### src/rtl/timer_tick_driver.sv
// -----------------------------------------------------------------------------
// timer_tick_driver
//
// Controller for the countdown digit timer. It issues the one-cycle load pulse
// (reconfig), derives the one-second decrement strobe (OneSecTimer) from clk,
// and stops the countdown when the digit timer reports TimeOut. It also reports
// run/expired status to the game access controller.
//
// Parameters:
//   TICKS_PER_SEC  clk cycles per one-second strobe (2 .. 2^32-1)
//   CNT_W          prescaler width, 2^CNT_W must exceed TICKS_PER_SEC
//
// Ports:
//   clk          in   system clock, rising edge
//   rst          in   synchronous active-high reset
//   start        in   one-cycle request to begin a countdown
//   abort        in   one-cycle request to cancel a running countdown
//   TimeOut      in   level from digit timer, high when count reached zero
//   pause        in   (TIMER_TICK_PAUSE_EN only) freeze prescaler while in RUN
//   reconfig     out  one-cycle load pulse to the digit timer
//   OneSecTimer  out  one-cycle decrement strobe to the digit timer
//   running      out  high while a countdown is active
//   expired      out  high after a countdown ended by TimeOut
//
// Optional feature macro: TIMER_TICK_PAUSE_EN adds the pause input.
//
// All outputs are registered: each is computed from the next state and next
// prescaler value, so there is no combinational path from any input.
// -----------------------------------------------------------------------------
`timescale 1ns/1ps

module timer_tick_driver #(
  parameter int unsigned TICKS_PER_SEC = 50000000,
  parameter int unsigned CNT_W         = 32
) (
  input  logic clk,
  input  logic rst,
  input  logic start,
  input  logic abort,
  input  logic TimeOut,
`ifdef TIMER_TICK_PAUSE_EN
  input  logic pause,
`endif
  output logic reconfig,
  output logic OneSecTimer,
  output logic running,
  output logic expired
);

  localparam logic [1:0] S_IDLE = 2'd0;
  localparam logic [1:0] S_LOAD = 2'd1;
  localparam logic [1:0] S_RUN  = 2'd2;
  localparam logic [1:0] S_DONE = 2'd3;

  // Prescaler value held during the strobe cycle.
  localparam logic [CNT_W-1:0] LAST = CNT_W'(TICKS_PER_SEC - 1);

  logic [1:0]       state;
  logic [1:0]       state_nxt;
  logic [CNT_W-1:0] cnt;
  logic [CNT_W-1:0] cnt_nxt;
  logic             advance;
  logic             hold;
  logic             strobe_nxt;

`ifdef TIMER_TICK_PAUSE_EN
  assign hold = pause;
`else
  assign hold = 1'b0;
`endif

  always_comb begin
    state_nxt = state;
    cnt_nxt   = cnt;
    advance   = 1'b0;
    case (state)
      S_IDLE, S_DONE: begin
        // abort has no meaning here, so start always wins
        if (start) state_nxt = S_LOAD;
      end
      S_LOAD: begin
        state_nxt = S_RUN;
        cnt_nxt   = '0;
      end
      S_RUN: begin
        // priority: abort, then TimeOut, then normal counting
        if (abort) begin
          state_nxt = S_IDLE;
        end else if (TimeOut) begin
          state_nxt = S_DONE;
        end else if (!hold) begin
          advance = 1'b1;
          cnt_nxt = (cnt == LAST) ? '0 : cnt + CNT_W'(1);
        end
      end
      default: state_nxt = S_IDLE;
    endcase
  end

  // Strobe only on arrival at LAST; a frozen prescaler sitting at LAST does
  // not re-issue it, and leaving RUN suppresses it.
  assign strobe_nxt = advance && (cnt_nxt == LAST);

  always_ff @(posedge clk) begin
    if (rst) begin
      state       <= S_IDLE;
      cnt         <= '0;
      reconfig    <= 1'b0;
      OneSecTimer <= 1'b0;
      running     <= 1'b0;
      expired     <= 1'b0;
    end else begin
      state       <= state_nxt;
      cnt         <= cnt_nxt;
      reconfig    <= (state_nxt == S_LOAD);
      OneSecTimer <= strobe_nxt;
      running     <= (state_nxt == S_RUN);
      expired     <= (state_nxt == S_DONE);
    end
  end

  a_no_overlap: assert property (@(posedge clk) disable iff (rst)
    !(reconfig && OneSecTimer));
  a_strobe_in_run: assert property (@(posedge clk) disable iff (rst)
    OneSecTimer |-> running);
  a_exp_not_run: assert property (@(posedge clk) disable iff (rst)
    !(expired && running));

endmodule
### config.mk
export PLATFORM = ihp-sg13g2
export DESIGN_NAME = timer_tick_driver
export DESIGN_NICKNAME = d
export VERILOG_FILES = /design/src/rtl/timer_tick_driver.sv
export SDC_FILE = /design/constraint.sdc
export NUM_CORES = 1
export LEC_CHECK = 0
export BUFFER_PORTS_ARGS = -buffer_cell sg13g2_buf_2
export CAP_MARGIN = 20
export CORE_ASPECT_RATIO = 1.75
export CORE_MARGIN = 20
export CORE_UTILIZATION = 60
export CTS_CLUSTER_DIAMETER = 40
export DETAILED_ROUTE_END_ITERATION = 10
export GPL_TIMING_DRIVEN = 1
export MAX_ROUTING_LAYER = Metal4
export PLACE_DENSITY = 0.88
export SLEW_MARGIN = 20
export SYNTH_ARGS = -nofsm -noshare
export SYNTH_HDL_FRONTEND = slang
export SYNTH_SLANG_ARGS = --single-unit
export TNS_END_PERCENT = 30
### constraint.sdc
create_clock -name clk -period 2.05 [get_ports clk]
set_input_delay 0.41 -clock clk [delete_from_list [all_inputs] [get_ports clk]]
set_output_delay 0.41 -clock clk [all_outputs]
set_load 0.1 [all_outputs]
==> results of run 1 <==
## Yosys cell counts
cell type	count	area share, %
nand2_1	39	6.1
dfrbpq_1	38	40
nor2_1	28	4.4
nand3_1	27	5.3
o21ai_1	25	4.9
a21oi_1	21	4.1
nor3_1	16	3.1
inv_1	15	1.8
and2_1	14	2.7
nand4_1	14	3.3
buf_1	11	1.7
nand2b_1	10	2.0
and3_1	7	1.9
mux2_1	7	2.7
or2_1	7	1.4
nor4_1	6	1.4
and4_1	5	1.6
nand3b_1	5	1.4
a21o_1	4	1.1
nor2b_1	4	0.79
a221oi_1	3	0.94
a22oi_1	3	0.70
or4_1	3	0.94
buf_4	2	0.63
buf_8	2	1.0
mux2_2	2	0.86
or3_2	2	0.63
xnor2_1	2	0.63
and4_2	1	0.35
buf_2	1	0.20
nor3_2	1	0.35
nor4_2	1	0.47
tiehi	1	0.16
## final cells by class
| cell class | instances | area (um^2) | area share (%) |
|---|---|---|---|
| multi-input combinational | 257 | 2500 | 49.1 |
| sequential | 38 | 1860 | 36.5 |
| clock buffer | 9 | 131 | 2.56 |
| tie | 38 | 276 | 5.41 |
| inverter | 15 | 81.6 | 1.60 |
| clock inverter | 2 | 10.9 | 0.214 |
| timing repair buffer | 30 | 232 | 4.56 |
## worst reg2reg max path, stage by stage (launching register included)
cell,delay (ns)
dfrbpq_1,0.25
and4_1,0.27
nand4_1,0.24
or4_1,0.30
mux2_2,0.16
nand4_1,0.11
or4_1,0.19
nor4_2,0.14
## logic make-up after synthesis
kind of cell              after synthesis  synth area share (%)
AOI/OAI and AO/OA                      56                  11.8
other                                   1                 0.157
muxes                                   9                  3.61
buffers and inverters                  31                  5.34
DFF                                    38                  40.3
xor gates and xnor gates                2                 0.628
and+or+nand+nor                       190                  38.2
## per-layer routing
layer	vias up	global-route usage, %	routed length [um]
Metal5	-	-	0
Metal4	0	1.29	1300
Metal3	181	9.70	3250
Metal2	1123	24.0	4590
Metal1	1275	-	-
## power by group through the flow
stage | Combinational (mW) | Sequential [mW] | Clock (mW)
after floorplan | 0.0479 | 1.03 | 0
after global placement | 0.0788 | 1.02 | 0
after detailed placement | 0.0795 | 1.02 | 0
after CTS | 0.0798 | 1.01 | 0.338
after global routing | 0.0907 | 1.01 | 0.366
final | 0.0824 | 1.01 | 0.332
## through the flow
step           power, mW  std cells  worst slack [ns]  cell area (um^2)
4_1_cts             1.43        389             0.281              5100
3_3_place_gp        1.10        378             0.152              4960
5_1_grt             1.47        389             0.189              5100
3_5_place_dp        1.10        378             0.106              4960
6_report            1.43        389             0.253              5100
2_1_floorplan       1.08        364             0.315              4890
## flip-flops by register name, indices dropped and copies added (netlist names)
name / count
cnt: 32
state: 2
OneSecTimer: 1
expired: 1
reconfig: 1
running: 1
## final timing paths
path | start | end | slack (ns) | cells after the start
worst max-delay path | cnt[7]$_SDFF_PP0_ | OneSecTimer$_SDFF_PP0_ | 0.25 | 7
worst min-delay path | cnt[21]$_SDFF_PP0_ | cnt[21]$_SDFF_PP0_ | 0.35 | 2
worst max register to register | cnt[7]$_SDFF_PP0_ | OneSecTimer$_SDFF_PP0_ | 0.25 | 7
worst min register to register | cnt[21]$_SDFF_PP0_ | cnt[21]$_SDFF_PP0_ | 0.35 | 2
==> results.cfg, run 1 <==
[drt]
first_pass_iters = 4
wire_per_inst_um = 23.5
drtIter0Drc = 244
wl_mm = 9.14
dr_total_vias = 2579
ant_nets = 0
drc = 0
vias_per_cell = 6.63

[layout]
most-common-layout-cells = nand2_1, dfrbpq_1, tiehi
final_common_cell = nand2_1
fin_util_pct = 70.7
n_fill_cell = 342
syn2layout_area_growth_pct = 10.3
diodes = 0
nNetsFinal = 394
final_layout_size_suffix_gt1_share_pct = 6.17

[critical_path]
cp_cell_sequence = and4_1 > nand4_1 > or4_1 > mux2_2 > nand4_1 > or4_1 > nor4_2
cp_slowest_cell = or4_1
critPathTopFamily = simple AND/OR/NAND/NOR gates
crit_buf_inv = 0
cpPeakStageDelay_ns = 0.30
crit_arrival_ns = 1.89
crit_path_start_kind = register
critPathKind = reg -> reg
endpoint_kind = register
cp.required_ns = 2.14
critical_path.max_fanout = 6

[global_route]
grt_pass1_vias = 2363
grt_max_degree = 9
grt_pass1_wl_mm = 14.8
grt_usage_pct = 11.5
grt-ovfl-total = 0
antenna_found_initial = 0

[clock_network]
path_clk_slew_ns = 0.04
cts_buffer_depth = 2
insertion_delay_ns = 0.23
cts_tree = built
numCtsBuffers = 9
postCtsHoldBufs = 0
cts_resized = 0
cts_root_buffer = buf_4
cts_max_level = 3
post-cts-setup-buffers = 0
cts_sinks = 38

[power_and_ir_drop]
pwr-share-clk_pct = 23.2
leakage_nw = 152
sw_frac_of_total_pct = 16.6
power_density_mw_per_mm2 = 280
netSwitchingPower_uw = 237
ir_drop_mv = 1.92
pwr-share-comb_pct = 5.8
cell_internal_pwr_mw = 1.19
pwr-share-seq_pct = 71.0

[placed_design]
numPortBuffers = 8
dpl.hpwl_mm = 7.25
gp_congestion = 0.586

[worst_hold_path]
hp-class = reg -> reg

[timing]
finalSetupViolCount = 0
tns_ns = 0
finalHoldViolations = 0
timing.fmax_ghz = 0.556
fin_hold_ws_ns = 0.351
fin_skew_ns = 0.00543
period_needed_ns = 1.80
drv_fanout = 0
worst_pin_slew_ns = 0.288
rsz0062_at_grt = no
relSlewSlack_pct = 88.5
slew_violations = 0
fin_crit_sh_pct = 87.7

[floorplanning]
die_area_mm2 = 0.0166
initial_core_util_pct = 64.1
ios = 9
coreArea_mm2 = 0.00721
dieWidth_um = 106
die_h_um = 156
n_tap_cell = 0
rows = 29

[logic_synthesis]
syn_area_mm2 = 0.00462
yosys_warnings = 1
ys_ff_latch = 38
syn-mean-instance-area_um2 = 14.1
ys_types = 33
syn_inst = 327
ys_seq_area_share_pct = 40.3

[flow_run]
maxCapViolCount = 0

[outcome]
run_status = finished clean
(Power assumes the default switching activity.)
==> inputs of run 2 (changes only) <==
- BUFFER_PORTS_ARGS: -buffer_cell sg13g2_buf_2 -> not set
- DONT_BUFFER_PORTS: not set -> 1
- PLACE_DENSITY: 0.88 -> 0.87
==> run 2 against run 1 <==
- largest cell class unchanged
- routed wire length is 0.72% higher
- non-clock buffer count fell by 16
- global-route usage is 0.20 points lower
- critical path type unchanged
- largest power group unchanged
==> results.cfg, run 2 (synthesized netlist as in run 1, its figures left out) <==
[layout]
final_layout_size_suffix_gt1_share_pct = 4.29
most-common-layout-cells = nand2_1, dfrbpq_1, tiehi
diodes = 0
final_common_cell = nand2_1
largest_register_ffs = 32
n_fill_cell = 373
fin_cells = 373
syn2layout_area_growth_pct = 7.50
fin_util_pct = 68.9
largest_register = cnt
nNetsFinal = 378
reg.largest.list = cnt: 32 flops, state: 2 flops

[clock_network]
numCtsBuffers = 9
cts_tree = built
cts_root_buffer = buf_4
postCtsHoldBufs = 0
cts_sinks = 38
path_clk_slew_ns = 0.05
cts_resized = 0
cts_max_level = 3
post-cts-setup-buffers = 0
cts_buffer_depth = 2
insertion_delay_ns = 0.23

[global_route]
antenna_found_initial = 0
grt_max_degree = 29
grt_usage_pct = 11.3
grt_pass1_wl_mm = 14.3
grt_pass1_vias = 2234
grt-ovfl-total = 0

[timing]
finalSetupViolCount = 0
rsz0062_at_grt = no
finalHoldViolations = 0
timing.fmax_ghz = 0.530
worst_pin_slew_ns = 0.442
fin_crit_sh_pct = 92.0
relSlewSlack_pct = 82.4
fin_skew_ns = 0.00815
tns_ns = 0
period_needed_ns = 1.89
slew_violations = 0
fin_hold_ws_ns = 0.234
drv_fanout = 0

[power_and_ir_drop]
ir_drop_mv = 2.50
power_density_mw_per_mm2 = 286
leakage_nw = 153

[floorplanning]
n_tap_cell = 0
die_h_um = 156
ios = 9
die_area_mm2 = 0.0166
coreArea_mm2 = 0.00721
dieWidth_um = 106
rows = 29
initial_core_util_pct = 64.1

[flow_run]
maxCapViolCount = 0

[critical_path]
crit_path_start_kind = register
crit_buf_inv = 0
endpoint_kind = register
cp_cell_sequence = and4_1 > nand4_1 > or4_1 > mux2_2 > nand4_1 > or4_1 > nor4_2
critPathKind = reg -> reg
cp_slowest_cell = or4_1
critPathTopFamily = simple AND/OR/NAND/NOR gates
cpPeakStageDelay_ns = 0.35
critical_path.max_fanout = 6
cp.required_ns = 2.14
crit_arrival_ns = 1.98

[outcome]
run_status = finished clean

[drt]
first_pass_iters = 4
dr_total_vias = 2564
drtIter0Drc = 180
drc = 0
wl_mm = 9.21
ant_nets = 0
wire_per_inst_um = 24.7
vias_per_cell = 6.87

[placed_design]
gp_congestion = 0.599
dpl.hpwl_mm = 7.17
numPortBuffers = 0
dp_cells = 362

[worst_hold_path]
hp-class = in -> reg
==> run 2: power by group <==
group          switching [mW]  internal [mW]  total (mW)
sequential             0.0145           1.01        1.02
clock                   0.173          0.164       0.336
combinational          0.0478         0.0128      0.0607
total                   0.235           1.18        1.42
==> run 2: worst register-to-register path: stages (launching register included) <==
cell and delay, ns:
dfrbpq_1 0.24, and4_1 0.26, nand4_1 0.27, or4_1 0.35, mux2_2 0.18, nand4_1 0.12
or4_1 0.19, nor4_2 0.13
==> run 2: area by class of cell <==
class                      count  area [um^2]  area share [%]
clock buffer                   9          131            2.63
clock inverter                 2         10.9           0.219
inverter                      15         81.6            1.64
multi-input combinational    257         2500            50.4
sequential                    38         1860            37.5
tie                           38          276            5.55
timing repair buffer          14          102            2.05
==> run 2: metal layers <==
metal   up-vias  track usage [%]  wire length (um)
Metal4        0             1.08              1250
Metal3      205             9.57              3220
Metal2     1118             23.7              4740
Metal1     1241                -                 -
Metal5        -                -                 0
==> run 2: worst paths after layout <==
kind	to	slack [ns]	from	depth (start not counted)
max	OneSecTimer$_SDFF_PP0_	0.16	cnt[7]$_SDFF_PP0_	7
min	state[1]$_SDFF_PP0_	0.23	rst	1
max reg2reg	OneSecTimer$_SDFF_PP0_	0.16	cnt[7]$_SDFF_PP0_	7
min reg2reg	cnt[30]$_SDFF_PP0_	0.33	cnt[30]$_SDFF_PP0_	2
==> run 2: through the flow <==
stage               area, um^2  setup WS, ns  power, mW
floorplan                 4890         0.315       1.08
global route              4970         0.101       1.46
CTS                       4970         0.197       1.42
finish                    4970         0.164       1.42
detailed placement        4820         0.180       1.09
global placement          4820         0.234       1.09
==> inputs of run 3 (changes only) <==
- ABC_AREA: not set -> 1
==> run 3 against run 2 <==
- synthesized cell count up 24%
- non-clock buffer count down 10
- area after synthesis up 4.1%
- critical path type unchanged
- critical endpoint unchanged
- largest power group unchanged
==> results.cfg, run 3 <==
[drt]
vias_per_cell = 5.86
drc = 0
wl_metal4_mm = 1.12
ant_nets = 0
wl_metal2_mm = 4.96
route.metal3.wl_mm = 3.24
first_pass_iters = 4
dr_total_vias = 2641
wl_mm = 9.32
drtIter0Drc = 183
wire_per_inst_um = 20.7

[placed_design]
dp_worst_setup_slack_ns = 0.312
numPortBuffers = 0
dpl.hpwl_mm = 7.35
gp_congestion = 0.581

[timing]
finalSetupViolCount = 0
setup_ws_ns = 0.450
fin_skew_ns = 0.00439
drv_fanout = 0
worst_pin_slew_ns = 0.460
tns_ns = 0
fin_hold_ws_ns = 0.236
relSlewSlack_pct = 81.6
slew_violations = 0
finalHoldViolations = 0
fin_crit_sh_pct = 78.0
period_needed_ns = 1.60
rsz0062_at_grt = no
timing.fmax_ghz = 0.625

[critical_path]
crit_buf_inv = 0
cp_cell_sequence = nand2_1 > nor2b_1 > nand2_2 > nor2b_1 > nand2_1 > nor2_1 > nand3_1 > nand2_1 > nand2_1 > nor2_1 > nand2_1 > nor2_1 > nand2_1 > nor2_1
r2r_end = OneSecTimer$_SDFF_PP0_
cpPeakStageDelay_ns = 0.21
rr_worst_depth = 14
rrSetupSlack_ns = 0.45
cp.required_ns = 2.16
r2r_start = cnt[4]$_SDFF_PP0_
endpoint_kind = register
critPathTopFamily = simple AND/OR/NAND/NOR gates
crit_arrival_ns = 1.71
critPathKind = reg -> reg
timing.critical_path.mode_cell = nand2_1
critical_path.max_fanout = 6
crit_path_start_kind = register
cp_slowest_cell = dfrbpq_1
worstSetupStartpoint = cnt[4]$_SDFF_PP0_

[clock_network]
path_clk_slew_ns = 0.04
cts_max_level = 3
postCtsHoldBufs = 0
post-cts-setup-buffers = 0
cts_root_buffer = buf_4
cts_buffer_depth = 2
insertion_delay_ns = 0.23
numCtsBuffers = 9
cts_tree = built
cts_resized = 0
cts_sinks = 38

[power_and_ir_drop]
pwr-share-seq_pct = 72.4
pwr-share-comb_pct = 3.8
sw_frac_of_total_pct = 16.4
power_mw = 1.42
netSwitchingPower_uw = 232
cell_internal_pwr_mw = 1.18
leakage_nw = 161
power_density_mw_per_mm2 = 272
ir_drop_mv = 2.34
pwr-share-clk_pct = 23.8

[layout]
nNetsFinal = 456
final_layout_size_suffix_gt1_share_pct = 8.43
syn2layout_area_growth_pct = 8.42
largest_register_ffs = 32
final_common_cell = nand2_1
reg.largest.list = cnt: 32 flops, state: 2 flops
largest_register = cnt
most-common-layout-cells = nand2_1, nor2_1, dfrbpq_1, tiehi, inv_1
diodes = 0

[global_route]
grt_max_degree = 32
antenna_found_initial = 0
grt_pass1_vias = 2369
grt_usage_pct = 10.8
grt-ovfl-total = 0
grt_pass1_wl_mm = 14.7

[logic_synthesis]
yosysTopAreaCell = dfrbpq_1
synth_top_area_share_pct = 38.7
synth-main-ff-cell = dfrbpq_1
ys_top_cells_by_count = nand2_1, nor2_1, dfrbpq_1
ys_types = 26
synth_area_leaders = dfrbpq_1, nand2_1, nor2_1, nand3_1, inv_1
ys_seq_area_share_pct = 38.7
syn_area_mm2 = 0.00481
yosysMostFrequentCell = nand2_1
yosys_warnings = 1
ys_ff_latch = 38
syn-mean-instance-area_um2 = 11.9
syn_inst = 404

[floorplanning]
ios = 9
initial_core_util_pct = 63.1
coreArea_mm2 = 0.00762
dieWidth_um = 108
die_h_um = 158
rows = 30
n_tap_cell = 0
die_area_mm2 = 0.0171

[flow_run]
maxCapViolCount = 0

[worst_hold_path]
whs_endpoint = state[0]$_SDFF_PP0_
hold_path_depth = 1
hold_path.startpoint = rst
hp-class = in -> reg

[outcome]
run_status = finished clean
==> run 3: cell types whose count changed in the layout (fill, tap and decap cells not counted), sizes merged, moves of 9 or more <==
cell   previous run  this run
nand2            39       144
nor2             28        78
o21ai            25         4
buf              23        13
nand4            14         2
inv              17        39
and2             14         5
mux2              9         0
==> run 3: worst max-delay path by stage <==
stage / to / depth (start not counted)
floorplan: OneSecTimer$_SDFF_PP0_ / 13
global placement: OneSecTimer$_SDFF_PP0_ / 13
detailed placement: OneSecTimer$_SDFF_PP0_ / 13
CTS: OneSecTimer$_SDFF_PP0_ / 14
global route: OneSecTimer$_SDFF_PP0_ / 14
finish: OneSecTimer$_SDFF_PP0_ / 14
==> run 3: per-layer routing <==
layer	share of wire, %	up-vias	GRT usage, %
Metal1	-	1349	-
Metal2	53	1139	23.2
Metal3	35	153	9.22
Metal4	12	0	0.378
Metal5	0	-	-
==> run 3: power groups by stage <==
stage	clock network (mW)	logic, mW	registers (mW)
after floorplan	0	0.0391	1.04
after global placement	0	0.0511	1.04
after detailed placement	0	0.0511	1.04
after CTS	0.341	0.0515	1.03
after global routing	0.374	0.0601	1.03
final	0.337	0.0534	1.03
==> run 3: layout make-up <==
cell class / instances / area, um^2
fillers: 411 / 2410
repair buffers: 4 / 30.8
inverters: 37 / 207
multi-input cells: 323 / 2700
clock buffers: 9 / 131
tie cells: 38 / 276
flip-flops and latches: 38 / 1860
clock inverters: 2 / 10.9
==> run 3: cell families after synthesis <==
| group | count (synthesis) | share of synthesized area, % |
|---|---|---|
| and+or+nand+nor | 292 | 49.4 |
| xor gates and xnor gates | 5 | 1.51 |
| other | 1 | 0.151 |
| DFF | 38 | 38.7 |
| buffers and inverters | 42 | 5.06 |
| AOI/OAI and AO/OA | 26 | 5.17 |
==> run 3: metrics by stage <==
step	instances	instance area [um^2]	util, %
finish	451	5210	68.4
global route	451	5210	68.4
CTS	451	5210	68.4
detailed placement	440	5070	66.5
global placement	440	5070	66.5
floorplan	441	5080	-
